**src/rtl/seg_disp_ctrl.sv**
```systemverilog
// 4-digit seven-segment controller: double-dabble BIN->BCD, scan mux, zero blanking.
// Optional SEG_DISP_CTRL_BLINK_EN adds blink_mask and a blink phase counter.
module seg_disp_ctrl #(
  parameter int CLK_DIV = 100000,
  parameter int BIN_W   = 14
) (
  input  logic             clk,
  input  logic             rst,
  input  logic [BIN_W-1:0] bin_in,
  input  logic             load,
`ifdef SEG_DISP_CTRL_BLINK_EN
  input  logic [3:0]       blink_mask,
`endif
  output logic             busy,
  output logic             ovf,
  output logic [3:0]       ones,
  output logic [3:0]       tens,
  output logic [3:0]       hundreds,
  output logic [3:0]       thousands,
  output logic [3:0]       anode,
  output logic [3:0]       num,
  output logic             scan_tick
);

  localparam int ITW = (BIN_W > 1) ? $clog2(BIN_W) : 1;
  localparam int PW  = (CLK_DIV > 1) ? $clog2(CLK_DIV) : 1;

  typedef enum logic [1:0] {
    IDLE,
    CONV,
    COMMIT
  } state_t;

  state_t           state_q;
  state_t           state_d;
  logic [BIN_W-1:0] val_q;
  logic [BIN_W-1:0] sh_q;
  logic [15:0]      sc_q;
  logic [15:0]      adj;
  logic [ITW-1:0]   it_q;
  logic             last_it;

  logic [3:0]       ones_q;
  logic [3:0]       tens_q;
  logic [3:0]       hund_q;
  logic [3:0]       thou_q;
  logic             ovf_q;

  assign last_it = (it_q == ITW'(BIN_W - 1));

  always_comb begin
    state_d = state_q;
    unique case (state_q)
      IDLE:    if (load) state_d = CONV;
      CONV:    if (last_it) state_d = COMMIT;
      COMMIT:  state_d = IDLE;
      default: state_d = IDLE;
    endcase
  end

  // add-3 correction applied before every shift
  always_comb begin
    adj = sc_q;
    for (int i = 0; i < 4; i++) begin
      if (sc_q[i*4 +: 4] >= 4'd5)
        adj[i*4 +: 4] = sc_q[i*4 +: 4] + 4'd3;
    end
  end

  always_ff @(posedge clk) begin
    if (rst) begin
      state_q <= IDLE;
      val_q   <= '0;
      sh_q    <= '0;
      sc_q    <= '0;
      it_q    <= '0;
      ones_q  <= '0;
      tens_q  <= '0;
      hund_q  <= '0;
      thou_q  <= '0;
      ovf_q   <= 1'b0;
    end else begin
      state_q <= state_d;
      unique case (state_q)
        IDLE: begin
          if (load) begin
            val_q <= bin_in;
            sh_q  <= bin_in;
            sc_q  <= '0;
            it_q  <= '0;
          end
        end
        CONV: begin
          sc_q <= {adj[14:0], sh_q[BIN_W-1]};
          sh_q <= sh_q << 1;
          it_q <= it_q + ITW'(1);
        end
        COMMIT: begin
          if (32'(val_q) > 32'd9999) begin
            ovf_q  <= 1'b1;
            ones_q <= 4'hF;
            tens_q <= 4'hF;
            hund_q <= 4'hF;
            thou_q <= 4'hF;
          end else begin
            ovf_q  <= 1'b0;
            ones_q <= sc_q[3:0];
            tens_q <= sc_q[7:4];
            hund_q <= sc_q[11:8];
            thou_q <= sc_q[15:12];
          end
        end
        default: ;
      endcase
    end
  end

  assign busy      = (state_q != IDLE);
  assign ovf       = ovf_q;
  assign ones      = ones_q;
  assign tens      = tens_q;
  assign hundreds  = hund_q;
  assign thousands = thou_q;

  logic [PW-1:0] pre_q;
  logic [1:0]    slot_q;
  logic [3:0]    anode_q;
  logic [3:0]    num_q;
  logic          tick_q;
  logic          wrap;
  logic          lz1;
  logic          lz2;
  logic          lz3;
  logic [3:0]    dig;
  logic [3:0]    an_sel;
  logic          blk;

  assign wrap = (pre_q == PW'(CLK_DIV - 1));
  assign lz3  = !ovf_q && (thou_q == 4'd0);
  assign lz2  = lz3 && (hund_q == 4'd0);
  assign lz1  = lz2 && (tens_q == 4'd0);

`ifdef SEG_DISP_CTRL_BLINK_EN
  logic [8:0] bcnt_q;
  logic       blink_blk;

  assign blink_blk = bcnt_q[8] && blink_mask[slot_q];

  always_ff @(posedge clk) begin
    if (rst)
      bcnt_q <= '0;
    else if (wrap)
      bcnt_q <= bcnt_q + 9'd1;
  end
`else
  logic blink_blk;
  assign blink_blk = 1'b0;
`endif

  always_comb begin
    dig    = ones_q;
    an_sel = 4'b1110;
    blk    = 1'b0;
    unique case (slot_q)
      2'd0: begin
        dig    = ones_q;
        an_sel = 4'b1110;
        blk    = 1'b0;
      end
      2'd1: begin
        dig    = tens_q;
        an_sel = 4'b1101;
        blk    = lz1;
      end
      2'd2: begin
        dig    = hund_q;
        an_sel = 4'b1011;
        blk    = lz2;
      end
      2'd3: begin
        dig    = thou_q;
        an_sel = 4'b0111;
        blk    = lz3;
      end
      default: ;
    endcase
  end

  // slot outputs latch the pre-advance slot using digits as they stand now
  always_ff @(posedge clk) begin
    if (rst) begin
      pre_q   <= '0;
      slot_q  <= 2'd0;
      anode_q <= 4'b1111;
      num_q   <= 4'd0;
      tick_q  <= 1'b0;
    end else begin
      tick_q <= wrap;
      if (wrap) begin
        pre_q   <= '0;
        slot_q  <= slot_q + 2'd1;
        anode_q <= (blk || blink_blk) ? 4'b1111 : an_sel;
        num_q   <= dig;
      end else begin
        pre_q <= pre_q + PW'(1);
      end
    end
  end

  assign anode     = anode_q;
  assign num       = num_q;
  assign scan_tick = tick_q;

endmodule

```
**config.mk**
```make
export PLATFORM = ihp-sg13g2
export DESIGN_NAME = seg_disp_ctrl
export DESIGN_NICKNAME = d
export VERILOG_FILES = /design/src/rtl/seg_disp_ctrl.sv
export SDC_FILE = /design/constraint.sdc
export NUM_CORES = 1
export LEC_CHECK = 0
export BUFFER_PORTS_ARGS = -buffer_cell sg13g2_buf_2
export CORE_MARGIN = 20
export CORE_UTILIZATION = 55
export CTS_CLUSTER_SIZE = 8
export DETAILED_ROUTE_END_ITERATION = 7
export GPL_ROUTABILITY_DRIVEN = 0
export HOLD_SLACK_MARGIN = 0.03
export PLACE_DENSITY = 0.77
export SLEW_MARGIN = 25
export SYNTH_ARGS = -nofsm -noshare
export SYNTH_HDL_FRONTEND = slang
export SYNTH_SLANG_ARGS = --single-unit
```
**constraint.sdc**
```tcl
create_clock -name clk -period 1.6 [get_ports clk]
set_clock_uncertainty 0.2 [all_clocks]
set_input_delay 0.16 -clock clk [delete_from_list [all_inputs] [get_ports clk]]
set_output_delay 0.16 -clock clk [all_outputs]
set_load 0.03 [all_outputs]
```
**ihp-sg13g2_excerpts/config.mk**
```make
# Some lines of ihp-sg13g2/config.mk
# A value set with ?= is a default, which the design's own settings replace.
export DONT_USE_CELLS += \
sg13g2_lgcp_1 \
sg13g2_sighold \
sg13g2_slgcp_1 \
sg13g2_dfrbp_2
export CORE_MARGIN ?= 17.5
export PLACE_DENSITY ?= 0.65
export MIN_ROUTING_LAYER    ?= Metal2
export MAX_ROUTING_LAYER    ?= Metal5
```
**ihp-sg13g2_excerpts/tech.lef**
```lef
# Some lines of ihp-sg13g2/lef/sg13g2_tech.lef
LAYER Metal1
  TYPE ROUTING ;
  DIRECTION HORIZONTAL ;
  PITCH 0.42 ;
  WIDTH 0.16 ;
END Metal1
LAYER Metal2
  TYPE ROUTING ;
  DIRECTION VERTICAL ;
  PITCH 0.48 ;
  WIDTH 0.20 ;
END Metal2
LAYER Metal3
  TYPE ROUTING ;
  DIRECTION HORIZONTAL ;
  PITCH 0.42 ;
  WIDTH 0.20 ;
END Metal3
LAYER Metal4
  TYPE ROUTING ;
  DIRECTION VERTICAL ;
  PITCH 0.48 ;
  WIDTH 0.20 ;
END Metal4
LAYER Metal5
  TYPE ROUTING ;
  DIRECTION HORIZONTAL ;
  PITCH 0.42 ;
  WIDTH 0.20 ;
END Metal5
# Some lines of ihp-sg13g2/lef/sg13g2_stdcell.lef
SITE CoreSite
  CLASS CORE ;
  SIZE 0.48 BY 3.78 ;
END CoreSite
```
**ihp-sg13g2_excerpts/setRC.tcl**
```tcl
# Some lines of ihp-sg13g2/setRC.tcl
# kohm/um and pF/um, for estimates until the routed wires are extracted.
set_layer_rc -layer Metal2 -resistance 2.53519E-03 -capacitance 1.69121E-04
set_layer_rc -layer Metal3 -resistance 1.54329E-03 -capacitance 1.82832E-04
set_layer_rc -layer Metal4 -resistance 6.31424E-04 -capacitance 1.66454E-04
set_layer_rc -layer Metal5 -resistance 6.84051E-04 -capacitance 8.57431E-05
set_wire_rc -signal -resistance 2.07259E-03 -capacitance 1.73072E-04
set_wire_rc -clock -resistance 2.48603E-03 -capacitance 1.44812E-04
```
**ihp-sg13g2_excerpts/cells.lib**
```liberty
/* Excerpt of the cell library that the flow read, with its values unchanged. Cells: for some kinds
   of gate, the type with the most total area after synthesis of run 1. Some cells of the worst
   setup path after layout of run 1 are included. Some of that path's arcs have their delay table,
   with only the index points near the path's slews and loads. The other tables are samples, cut to
   their first index points. Everything else is left out. */
/* ihp-sg13g2/lib/sg13g2_stdcell_typ_1p20V_25C.lib */
library (sg13g2_stdcell_typ_1p20V_25C) {
  delay_model : table_lookup;
  capacitive_load_unit (1,pf);
  leakage_power_unit : "1pW";
  time_unit : "1ns";
  voltage_unit : "1V";
  nom_temperature : 25;
  nom_voltage : 1.2;
  operating_conditions (sg13g2_stdcell_typ_1p20V_25C) {
    process : 1;
    temperature : 25;
    voltage : 1.2;
  }
  lu_table_template (TIMING_DELAY_7x7ds1) {
    variable_1 : input_net_transition;
    variable_2 : total_output_net_capacitance;
  }
  power_lut_template (passive_POWER_7x1ds1) {
    variable_1 : input_transition_time;
  }
  cell (sg13g2_a21oi_1) {
    area : 9.072;
    cell_leakage_power : 114.477;
    pin (Y) {
      direction : "output";
      function : "!((A1*A2)+B1)";
    }
    pin (A1) {
      direction : "input";
      capacitance : 0.00301392;
    }
    pin (A2) {
      direction : "input";
      capacitance : 0.00304949;
    }
    pin (B1) {
      direction : "input";
      capacitance : 0.00287829;
    }
  }
  cell (sg13g2_and4_1) {
    area : 14.5152;
    pin (X) {
      direction : "output";
      function : "(A*B*C*D)";
      timing () {
        related_pin : "B";
        timing_sense : positive_unate;
        timing_type : combinational;
        cell_rise (TIMING_DELAY_7x7ds1) {
          index_1 ("0.0186, 0.0966, 0.174, 0.3294");
          index_2 ("0.001, 0.0234");
          values ( \
            "0.127583, 0.210797", \
            "0.157046, 0.240545", \
            "0.18056, 0.26552", \
            "0.217087, 0.304998" \
          );
        }
      }
    }
    pin (A) {
      direction : "input";
      capacitance : 0.00236977;
    }
    pin (B) {
      direction : "input";
      capacitance : 0.00249579;
    }
    pin (C) {
      direction : "input";
      capacitance : 0.00249119;
    }
    pin (D) {
      direction : "input";
      capacitance : 0.00249915;
    }
  }
  cell (sg13g2_buf_1) {
    area : 7.2576;
    pin (X) {
      direction : "output";
      function : "A";
      timing () {
        related_pin : "A";
        timing_sense : positive_unate;
        timing_type : combinational;
        cell_rise (TIMING_DELAY_7x7ds1) {
          index_1 ("0.0186, 0.0966, 0.174");
          index_2 ("0.0234, 0.039");
          values ( \
            "0.115315, 0.158891", \
            "0.149228, 0.192875", \
            "0.170779, 0.214343" \
          );
        }
      }
    }
    pin (A) {
      direction : "input";
      capacitance : 0.00226339;
    }
  }
  cell (sg13g2_dfrbpq_1) {
    area : 48.9888;
    cell_leakage_power : 510.516;
    pin (Q) {
      direction : "output";
      function : "IQ";
      timing () {
        related_pin : "CLK";
        timing_sense : non_unate;
        timing_type : rising_edge;
        cell_rise (TIMING_DELAY_7x7ds1) {
          index_1 ("0.0186, 0.0966");
          index_2 ("0.001, 0.0234, 0.039");
          values ( \
            "0.156312, 0.221556, 0.264872", \
            "0.193883, 0.259702, 0.303134" \
          );
        }
      }
    }
    pin (CLK) {
      direction : "input";
      capacitance : 0.00276968;
      internal_power () {
        rise_power (passive_POWER_7x1ds1) {
          index_1 ("0.0186, 0.0966");
          values ( \
            "0.0110468, 0.0106605" \
          );
        }
      }
    }
    pin (D) {
      direction : "input";
      capacitance : 0.00141962;
    }
    pin (RESET_B) {
      direction : "input";
      capacitance : 0.00508666;
    }
    ff (IQ,IQN) {
      clear : "RESET_B'";
      clocked_on : "CLK";
      next_state : "D";
    }
  }
  cell (sg13g2_mux2_1) {
    area : 18.144;
    cell_leakage_power : 246.339;
    pin (X) {
      direction : "output";
      function : "(!S*A0)+(S*A1)";
    }
    pin (A0) {
      direction : "input";
      capacitance : 0.00278055;
    }
    pin (A1) {
      direction : "input";
      capacitance : 0.00288461;
    }
    pin (S) {
      direction : "input";
      capacitance : 0.00505031;
    }
  }
  cell (sg13g2_nand4_1) {
    area : 10.8864;
    pin (Y) {
      direction : "output";
      function : "!(A*B*C*D)";
      timing () {
        related_pin : "B";
        timing_sense : negative_unate;
        timing_type : combinational;
        cell_fall (TIMING_DELAY_7x7ds1) {
          index_1 ("0.0186, 0.0966");
          index_2 ("0.001, 0.0234, 0.039");
          values ( \
            "0.0712232, 0.249198, 0.371532", \
            "0.0971045, 0.281225, 0.404159" \
          );
        }
      }
    }
    pin (A) {
      direction : "input";
      capacitance : 0.00287103;
    }
    pin (B) {
      direction : "input";
      capacitance : 0.00301034;
    }
    pin (C) {
      direction : "input";
      capacitance : 0.00302907;
    }
    pin (D) {
      direction : "input";
      capacitance : 0.00299934;
    }
  }
  cell (sg13g2_nor2_1) {
    area : 7.2576;
    cell_leakage_power : 82.9235;
    pin (Y) {
      direction : "output";
      function : "!(A+B)";
    }
    pin (A) {
      direction : "input";
      capacitance : 0.00304068;
    }
    pin (B) {
      direction : "input";
      capacitance : 0.00291906;
    }
  }
  cell (sg13g2_o21ai_1) {
    area : 9.072;
    cell_leakage_power : 126.64;
    pin (Y) {
      direction : "output";
      function : "!((A1+A2)*B1)";
      timing () {
        related_pin : "A2";
        timing_sense : negative_unate;
        timing_type : combinational;
        cell_rise (TIMING_DELAY_7x7ds1) {
          index_1 ("0.0966, 0.174, 0.3294, 0.6408");
          index_2 ("0.001, 0.0234");
          values ( \
            "0.0878974, 0.251992", \
            "0.108542, 0.286795", \
            "0.138326, 0.351492", \
            "0.182284, 0.454787" \
          );
        }
      }
    }
    pin (A1) {
      direction : "input";
      capacitance : 0.00337155;
    }
    pin (A2) {
      direction : "input";
      capacitance : 0.0033406;
    }
    pin (B1) {
      direction : "input";
      capacitance : 0.00320963;
    }
  }
}
```
# --- Cells and area after synthesis of run 1, for the excerpt's cell types ---
synth_cells_by_type:
  columns: ["cell_type", "n", "area_um2"]
  rows:
  - ["dfrbpq_1", 91, 4458.0]
  - ["nor2_1", 60, 435.5]
  - ["o21ai_1", 48, 435.5]
  - ["a21oi_1", 45, 408.2]
  - ["mux2_1", 17, 308.4]
  - ["buf_1", 33, 239.5]
  - ["nand4_1", 11, 119.8]
  - ["and4_1", 3, 43.5]
  - ["types not in the excerpt (24)", 196, 2064.5]
  - ["total", 504, 8512.9]

# --- Cell delays on the worst setup path of the routed design of run 1 ---
# Extracted parasitics: loads include the wires, and delays are computed at the effective capacitance, not at the whole load.
layout_launch:
  path_type: "register to register"
  launch_clk_at_ns: 0.3317
layout_path_arcs:
  columns: ["cell_type", "arc", "edge_in_out", "input_wire_delay_ns", "input_slew_ns", "output_load_pF", "arc_delay_ns", "out_arrival_ns"]
  rows:
  - ["dfrbpq_1", "CLK to Q", "rise to rise", 0.0000, 0.0339, 0.0281, 0.2420, 0.5737]
  - ["and4_1", "B to X", "rise to rise", 0.0002, 0.1197, 0.0088, 0.1933, 0.7672]
  - ["nand4_1", "B to Y", "rise to fall", 0.0001, 0.0598, 0.0227, 0.2606, 1.0279]
  - ["o21ai_1", "A2 to Y", "fall to rise", 0.0002, 0.2779, 0.0037, 0.1531, 1.1812]
  - ["buf_2", "A to X", "rise to rise", 0.0000, 0.1118, 0.0181, 0.1248, 1.3061]
  - ["buf_1", "A to X", "rise to rise", 0.0002, 0.0496, 0.0340, 0.1581, 1.4644]
  - ["nor2_2", "A to Y", "rise to fall", 0.0004, 0.1439, 0.0038, 0.0640, 1.5288]
layout_path_end:
  arrival_time_ns: 1.5288
  t_required_ns: 1.6212
  setup_slack_ns: 0.0924

==> results of run 1 <==
## how the worst max path moves through the flow
| stage | to | startpoint | slack [ns] |
|---|---|---|---|
| 2_1_floorplan | pre_q[14] | pre_q[0] | 0.25 |
| 3_3_place_gp | pre_q[16] | pre_q[0] | 0.16 |
| 3_5_place_dp | pre_q[13] | pre_q[0] | 0.07 |
| 4_1_cts | sh_q[0] | state_q[0] | 0.06 |
| 5_1_grt | pre_q[13] | pre_q[0] | 0.008 |
| 6_report | pre_q[13] | pre_q[0] | 0.09 |
## layer usage
layer / up-vias / global-route usage
Metal5: - / 0
Metal4: 0 / 0
Metal3: 74 / 0.108
Metal2: 1700 / 0.195
Metal1: 2033 / -
## registers in the layout, summed over array words and instances, names as in the netlist, 10 cells and up
| signal | cells |
|---|---|
| pre_q | 17 |
| sc_q | 16 |
| sh_q | 14 |
| val_q | 10 |
## what timing repair did
| action | in CTS | in global routing |
|---|---|---|
| hold buffers | 19 | 0 |
| endpoints found under the hold margin | 41 | 0 |
| endpoints found under the setup margin | 0 | 14 |
| setup buffers | 0 | 1 |
| gates resized for setup | 0 | 1 |
## area by class of cell
cell class | instances | area share
inverters | 8 | 0.00429
clock buffers | 17 | 0.0386
clock inverters | 5 | 0.00268
repair buffers | 106 | 0.101
tie cells | 91 | 0.0651
multi-input cells | 356 | 0.349
flip-flops and latches | 91 | 0.440
## layout by cell type, fill, tap and decap left out, drive strengths merged, types with 13 or more instances in the layout
cell and n:
nor2 70, mux2 17, a21oi 46, dlygate4sd3 19, nor4 13, tiehi 91
inv 13, nor3 18, o21ai 48, nand2b 20, dfrbpq 91, buf 104
nand2 43
## stage by stage
stage               cells  utilization
finish                674        0.677
global route          674        0.677
CTS                   673        0.676
detailed placement    632        0.628
global placement      632        0.628
floorplan             594            -
## kinds of logic (layout without fill, tap and decap cells)
logic type             count (synthesis)  in the layout
buffers and inverters                 56            136
other                                  1             91
multiplexers                          21             21
AND/OR/NAND/NOR                      213            213
XOR/XNOR                              19             19
AO/OA/AOI/OAI                        103            103
flip-flops                            91             91
## synth_stat cells, drive strengths merged, types with 13 or more instances
cell    count  area (um^2)
nand2b     20          181
nor3       18          163
dfrbpq     91         4460
mux2       17          308
buf        48          472
nor4       13          142
o21ai      48          435
nor2       70          544
a21oi      46          423
nand2      43          316
## worst max-delay path: stages, from the launching register on
cell,delay (ns)
dfrbpq_1,0.24
and4_1,0.19
nand4_1,0.26
o21ai_1,0.15
buf_2,0.12
buf_1,0.16
nor2_2,0.06
## where the power goes
part           total (W)  switching, W  internal, W
clock            0.00131      0.000551     0.000763
sequential       0.00315     0.0000241      0.00313
combinational   0.000235      0.000132     0.000103
total            0.00470      0.000707      0.00399
==> key figures, run 1 <==
Yosys
  • Post-Syn Area per Cell: 16.9 um^2
  • XOR/XNOR share of the synthesized area: 0.0324
  • Post-synth cell types: 32
  • Largest family of logic cells by synthesized area: simple AND/OR/NAND/NOR gates
  • Mux cell area share after synthesis: 0.0541
  • Post-synthesis simple-gate area fraction: 0.216
  • Compound-cell area share of the yosys netlist: 0.113
  • Warnings, synthesis: 1
  • Mapped Area: 8510 um^2
  • Cells after synthesis: 504
  • Ys flop type: dfrbpq_1
  • Seq/Total Area, Yosys: 0.524
  • Synthesized flop and latch total: 91

Global routing
  • Number of global-route vias before repair: 3850
  • Initial antenna violation count: 0
  • Grt ovf: 0
  • First-pass GRT wire length: 23.0 mm
  • Gr usage total: 0.0733
  • Largest net degree at the start of global routing: 17

Timing
  • Slew margin rel.: 0.889
  • Final Worst Setup Slack: 0.0924 ns
  • Worst-Margin Slew: 0.278 ns
  • Fmax: 663 MHz
  • Setup_tns: 0 ns
  • Final Hold Viols: 0
  • Max-slew violations: 0
  • Final setup fails: 0
  • WHS: 0.100 ns
  • Final Cycle Share: 0.942
  • RSZ-0062 raised after global routing: no
  • Post-route minimum period: 1.51 ns
  • Max-fanout violation count: 1

Cells and area
  • Fin area: 10100 um^2
  • Footprint of the multi-input gates: 3540 um^2
  • Fillers: 722
  • Share of layout cells above drive strength 1: 0.113
  • Register area: 4460 um^2
  • Area grow syn2layout: 19.1%
  • N_diodes: 0
  • Final net count: 688

Setup path
  • CP Data Arrival Time: 1.53 ns
  • Setup slack, reg-to-reg: 0.09 ns
  • CP Capture Type: flop
  • Critical Path RT: 1.62 ns
  • Reg-to-Reg End: pre_q[13]
  • FF-to-FF Start: pre_q[0]
  • R2R depth: 6
  • Startpoint Class: flop
  • Critical Path Fanout Max: 6
  • Critical setup path kind: flop to flop

Detailed routing
  • DR WL/cell: 20.8 um
  • DRT iter0 DRCs: 244
  • Routed Wire Length: 14.0 mm
  • Final ANT Viol Nets: 0
  • Metal3 wire length: 5.76 mm
  • Routed vias/inst: 5.65
  • Drt drc: 0
  • Total number of vias: 3807
  • Routed wl Metal4: 351 um
  • Metal2 Routed Length: 7.91 mm
  • Top sig layer: Metal4
  • Detailed Routing Iterations Pass 1: 4

Clock tree
  • Root buffer cell: buf_4
  • Worst skew pair latency: 0.34 ns
  • CTS tree: done
  • Clk sinks: 91
  • Inserted Clock Buffers: 17
  • Clk pin slew, worst setup/hold paths: 0.03 ns
  • Clock H-tree levels: 4
  • CTS Buffer Depth: 2

Power and ir drop
  • Total power: 0.00470 W
  • Peak VDD IR: 0.00563 V
  • Leakage power: 356 nW
  • Power per Cell Area: 464 nW/um^2

Floorplan
  • DIE AREA: 27000 um^2
  • Cell Rows: 32
  • Core Region: 15000 um^2
  • Starting Density: 0.568
  • Boundary Pins: 44
  • Tap Count: 0
  • Chip height: 164 um
  • Die width: 164 um

Place
  • Post-placement setup slack: 0.0749 ns
  • Final HPWL DP: 10.7 mm
  • Dpl cell area: 9400 um^2
  • I/O Buffers: 43

Min path
  • Tightest Hold Check Type: flop to flop
  • HP Start: val_q[4]
  • Worst hold stages: 2
  • Hold EP: val_q[4]

Status
  • Failing checks: max-fanout violations
  • Outcome: complete, but fails checks

Flow run
  • Max Cap Violations: 0
(Power assumes the default switching activity.)
==> run 2, diff against run 1 <==
--- a/config.mk
+++ b/config.mk
@@ -7,13 +7,12 @@
 export LEC_CHECK = 0
 export BUFFER_PORTS_ARGS = -buffer_cell sg13g2_buf_2
 export CORE_MARGIN = 20
-export CORE_UTILIZATION = 55
+export CORE_UTILIZATION = 53
 export CTS_CLUSTER_SIZE = 8
 export DETAILED_ROUTE_END_ITERATION = 7
 export GPL_ROUTABILITY_DRIVEN = 0
 export HOLD_SLACK_MARGIN = 0.03
-export PLACE_DENSITY = 0.77
-export SLEW_MARGIN = 25
+export PLACE_DENSITY = 0.78
 export SYNTH_ARGS = -nofsm -noshare
 export SYNTH_HDL_FRONTEND = slang
 export SYNTH_SLANG_ARGS = --single-unit
==> constraint.sdc (replaced) <==
create_clock -name clk -period 1.3 [get_ports clk]
set_clock_uncertainty 0.2 [all_clocks]
set_input_delay 0.13 -clock clk [delete_from_list [all_inputs] [get_ports clk]]
set_output_delay 0.13 -clock clk [all_outputs]
set_load 0.03 [all_outputs]
==> key figures, run 2 (same netlist as run 1, synthesis figures left out) <==
Clock tree
  • Root buffer cell: buf_4
  • Inserted Clock Buffers: 17
  • CTS Buffer Depth: 2
  • Worst skew pair latency: 0.34 ns
  • CTS tree: done
  • Clock H-tree levels: 4
  • Clk pin slew, worst setup/hold paths: 0.03 ns
  • Clk sinks: 91

Setup path
  • Critical setup path kind: flop to flop
  • Startpoint Class: flop
  • Critical Path Fanout Max: 6
  • CP Capture Type: flop
  • Critical Path RT: 1.31 ns
  • CP Cell Sequence: and4_1, nand4_1, buf_2, buf_8, nor4_2, o21ai_1
  • Max incr delay on CP: 0.19 ns
  • CP max stage cell: dfrbpq_2
  • CP Data Arrival Time: 1.31 ns

Detailed routing
  • Routed vias/inst: 5.74
  • Drt drc: 0
  • Total number of vias: 3994
  • Routed wl Metal4: 481 um
  • Metal3 wire length: 6.32 mm
  • Detailed Routing Iterations Pass 1: 4
  • Routed Wire Length: 15.4 mm
  • Final ANT Viol Nets: 0
  • Metal2 Routed Length: 8.60 mm
  • DR WL/cell: 22.1 um
  • DRT iter0 DRCs: 170
  • Top sig layer: Metal4

Status
  • Outcome: complete, but fails checks
  • Failing checks: max-fanout violations

Timing
  • WHS: 0.0970 ns
  • Final Cycle Share: 0.995
  • Post-route minimum period: 1.29 ns
  • Worst-Margin Slew: 0.261 ns
  • Fmax: 773 MHz
  • RSZ-0062 raised after global routing: yes
  • Max-fanout violation count: 1
  • Final Hold Viols: 0
  • Final setup fails: 0
  • Max-slew violations: 0
  • Slew margin rel.: 0.896

Global routing
  • Largest net degree at the start of global routing: 17
  • Number of global-route vias before repair: 3965
  • First-pass GRT wire length: 24.8 mm
  • Gr usage total: 0.0758
  • Initial antenna violation count: 0
  • Grt ovf: 0

Place
  • I/O Buffers: 43
  • Cells after DPL: 650
  • Final HPWL DP: 11.5 mm

Cells and area
  • Finished Layout Cells: 696
  • Biggest regs: pre_q (17), sc_q (16), sh_q (14)
  • Util after Layout: 0.685
  • Fillers: 725
  • Area grow syn2layout: 23.0%
  • Share of layout cells above drive strength 1: 0.161
  • N_diodes: 0
  • Largest Register: pre_q
  • Final net count: 710
  • Commonest non-fill, non-tap cell in the layout: tiehi
  • Largest register FFs: 17
  • Commonest cells after routing, fill and taps aside: tiehi, dfrbpq_1, nor2_1

Floorplan
  • Core Region: 15300 um^2
  • Chip height: 167 um
  • Starting Density: 0.558
  • DIE AREA: 27800 um^2
  • Cell Rows: 32
  • Boundary Pins: 44
  • Die width: 167 um
  • Tap Count: 0

Flow run
  • Max Cap Violations: 0

Power and ir drop
  • Power per Cell Area: 557 nW/um^2
  • Peak VDD IR: 0.0164 V
  • Leakage power: 358 nW

Min path
  • Tightest Hold Check Type: flop to flop
==> run 2: final cells by class <==
cell class | instances | area (um^2) | area share
Tie cell | 91 | 660 | 0.0631
Sequential cell | 91 | 4470 | 0.427
Timing Repair Buffer | 128 | 1280 | 0.123
Multi-Input combinational cell | 356 | 3590 | 0.343
Clock inverter | 5 | 27.2 | 0.00260
Clock buffer | 17 | 392 | 0.0374
Inverter | 8 | 43.5 | 0.00416
==> run 2: through the flow <==
stage | total power (W) | setup TNS, ns | cell area, um^2 | worst slack, ns
floorplan | 0.00410 | -0.257 | 9170 | -0.0265
global placement | 0.00417 | 0 | 9580 | 0.0408
detailed placement | 0.00418 | -0.168 | 9580 | -0.0404
CTS | 0.00585 | -0.0680 | 10300 | -0.0195
global route | 0.00602 | -0.430 | 10500 | -0.0338
finish | 0.00583 | 0 | 10500 | 0.00663
==> run 2: repair_timing <==
item | 4_1_cts | 5_1_grt
setup buffers | 2 | 6
hold buffers | 16 | 0
endpoints found under the setup margin | 19 | 40
pin swaps | 5 | 20
hold endpoints to repair | 37 | 0
resized for setup | 8 | 27
==> run 2: layer usage <==
layer | GRT usage | vias up
Metal5 | 0 | -
Metal2 | 0.203 | 1799
Metal1 | - | 2084
Metal3 | 0.110 | 111
Metal4 | 0.00161 | 0
==> run 2: report_power, final <==
group,total [W],internal (W),switching (W)
combinational,0.000313,0.000140,0.000172
clock,0.00164,0.000939,0.000702
sequential,0.00388,0.00385,0.0000264
total,0.00583,0.00493,0.000901
==> run 2: final timing paths <==
kind                  from        to  slack (ns)  depth (start not counted)
setup / recovery  pre_q[3]  anode[0]       0.007                          6
hold / removal    val_q[8]  val_q[8]         0.1                          2
setup reg to reg  pre_q[3]  anode[0]       0.007                          6
hold reg to reg   val_q[8]  val_q[8]         0.1                          2
==> run 2: worst max-delay path: cells and delay by family, from the launching register on <==
kind,cells,cell delay [ns]
buffers and inverters,2,0.24
DFF,1,0.19
AOI/OAI and AO/OA,1,0.09
and+or+nand+nor,3,0.46
==> run 3, diff against run 2 <==
--- a/config.mk
+++ b/config.mk
@@ -12,7 +12,7 @@
 export DETAILED_ROUTE_END_ITERATION = 7
 export GPL_ROUTABILITY_DRIVEN = 0
 export HOLD_SLACK_MARGIN = 0.03
-export PLACE_DENSITY = 0.78
+export PLACE_DENSITY = 0.77
 export SYNTH_ARGS = -nofsm -noshare
 export SYNTH_HDL_FRONTEND = slang
 export SYNTH_SLANG_ARGS = --single-unit
==> key figures, run 3 (same netlist as run 1, synthesis figures left out) <==
Place
  • Final HPWL DP: 11.2 mm
  • I/O Buffers: 43
  • Cells after DPL: 642
  • Dpl cell area: 9570 um^2

Floorplan
  • Boundary Pins: 44
  • Chip height: 167 um
  • Tap Count: 0
  • DIE AREA: 27800 um^2
  • Starting Density: 0.558
  • Cell Rows: 32
  • Core Region: 15300 um^2
  • Die width: 167 um

Detailed routing
  • Routed vias/inst: 5.63
  • Final ANT Viol Nets: 0
  • Total number of vias: 3871
  • Detailed Routing Iterations Pass 1: 4
  • Routed Wire Length: 14.9 mm
  • DRT iter0 DRCs: 220
  • Drt drc: 0
  • DR WL/cell: 21.8 um

Power and ir drop
  • Total power: 0.00581 W
  • Power per Cell Area: 560 nW/um^2
  • Peak VDD IR: 0.00898 V
  • Leakage power: 370 nW

Timing
  • Fmax: 776 MHz
  • RSZ-0062 raised after global routing: yes
  • Max-fanout violation count: 1
  • Post-route minimum period: 1.29 ns
  • Worst-Margin Slew: 0.287 ns
  • Max-slew violations: 0
  • Final Hold Viols: 0
  • Slew margin rel.: 0.886
  • WHS: 0.0993 ns
  • Final setup fails: 0
  • Final Cycle Share: 0.992

Cells and area
  • Biggest regs: pre_q (17), sc_q (16), sh_q (14)
  • Finished Layout Cells: 687
  • Area grow syn2layout: 21.8%
  • Fin area: 10400 um^2
  • Largest register FFs: 17
  • Largest Register: pre_q
  • Final net count: 701
  • Commonest cells after routing, fill and taps aside: tiehi, dfrbpq_1, buf_2
  • N_diodes: 0
  • Commonest non-fill, non-tap cell in the layout: tiehi
  • Share of layout cells above drive strength 1: 0.159

Clock tree
  • Clk sinks: 91
  • Clk pin slew, worst setup/hold paths: 0.03 ns
  • Worst skew pair latency: 0.33 ns
  • Clock H-tree levels: 4
  • Inserted Clock Buffers: 17
  • Root buffer cell: buf_4
  • CTS tree: done
  • CTS Buffer Depth: 2

Min path
  • Tightest Hold Check Type: flop to flop

Global routing
  • Grt ovf: 0
  • Gr usage total: 0.0740
  • Initial antenna violation count: 0
  • Number of global-route vias before repair: 3913
  • Largest net degree at the start of global routing: 17
  • First-pass GRT wire length: 24.2 mm

Setup path
  • Delay-heaviest family, CP: simple AND/OR/NAND/NOR gates
  • CP Cell Sequence: and4_1, nand4_1, buf_2, o21ai_1, buf_4, nor2_1
  • Startpoint Class: flop
  • Critical Path Fanout Max: 8
  • Bufs and invs on worst path: 2
  • CP Data Arrival Time: 1.31 ns
  • Critical setup path kind: flop to flop
  • Critical Path RT: 1.32 ns
  • CP max stage cell: dfrbpq_2
  • Max incr delay on CP: 0.20 ns
  • CP Capture Type: flop

Flow run
  • Max Cap Violations: 0

Status
  • Outcome: complete, but fails checks
  • Failing checks: max-fanout violations
run 3: worst paths after layout:
kind                            cells past startpoint  startpoint  slack (ns)        end
worst max-delay path                                6    pre_q[1]        0.01   pre_q[6]
worst min-delay path                                2   val_q[10]         0.1  val_q[10]
worst min register to register                      2   val_q[10]         0.1  val_q[10]
worst max register to register                      6    pre_q[1]        0.01   pre_q[6]
run 3: tightest hold or removal path, cell delays in order, from the launching register on:
cell and delay, ns:
dfrbpq_1 0.18, nand2_1 0.03, a21oi_1 0.05
run 3: stage by stage:
stage	setup WS (ns)	util	TNS (ns)
2_1_floorplan	-0.0265	-	-0.257
3_3_place_gp	-0.00516	0.626	-0.0103
3_5_place_dp	-0.0542	0.627	-0.780
4_1_cts	0.00495	0.674	0
5_1_grt	-0.0626	0.679	-0.936
6_report	0.0106	0.679	0
run 3: layout make-up:
| class | count | area [um^2] |
|---|---|---|
| tie | 91 | 660 |
| sequential | 91 | 4470 |
| clock inverter | 5 | 27.2 |
| timing repair buffer | 119 | 1220 |
| fill | 712 | 4900 |
| inverter | 8 | 43.5 |
| multi-input combinational | 356 | 3570 |
| clock buffer | 17 | 392 |
run 3: what timing repair did:
item / in CTS / in global routing
gates cloned: 0 / 0
gates resized for setup: 8 / 11
endpoints found under the hold margin: 38 / 0
setup buffers: 3 / 4
endpoints found under the setup margin: 31 / 38
pin swaps: 2 / 9
hold buffers: 16 / 0
run 3: metal layers:
layer	vias up	wire length, um	global-route usage
Metal1	2065	-	-
Metal2	1716	8200	0.197
Metal3	90	6110	0.107
Metal4	0	640	0.00274
Metal5	-	0	0
run 3: where the power goes:
group | switching [W] | internal (W) | total (W)
Clock | 0.000687 | 0.000938 | 0.00163
Combinational | 0.000168 | 0.000137 | 0.000305
Sequential | 0.0000295 | 0.00385 | 0.00388
Total | 0.000885 | 0.00493 | 0.00581
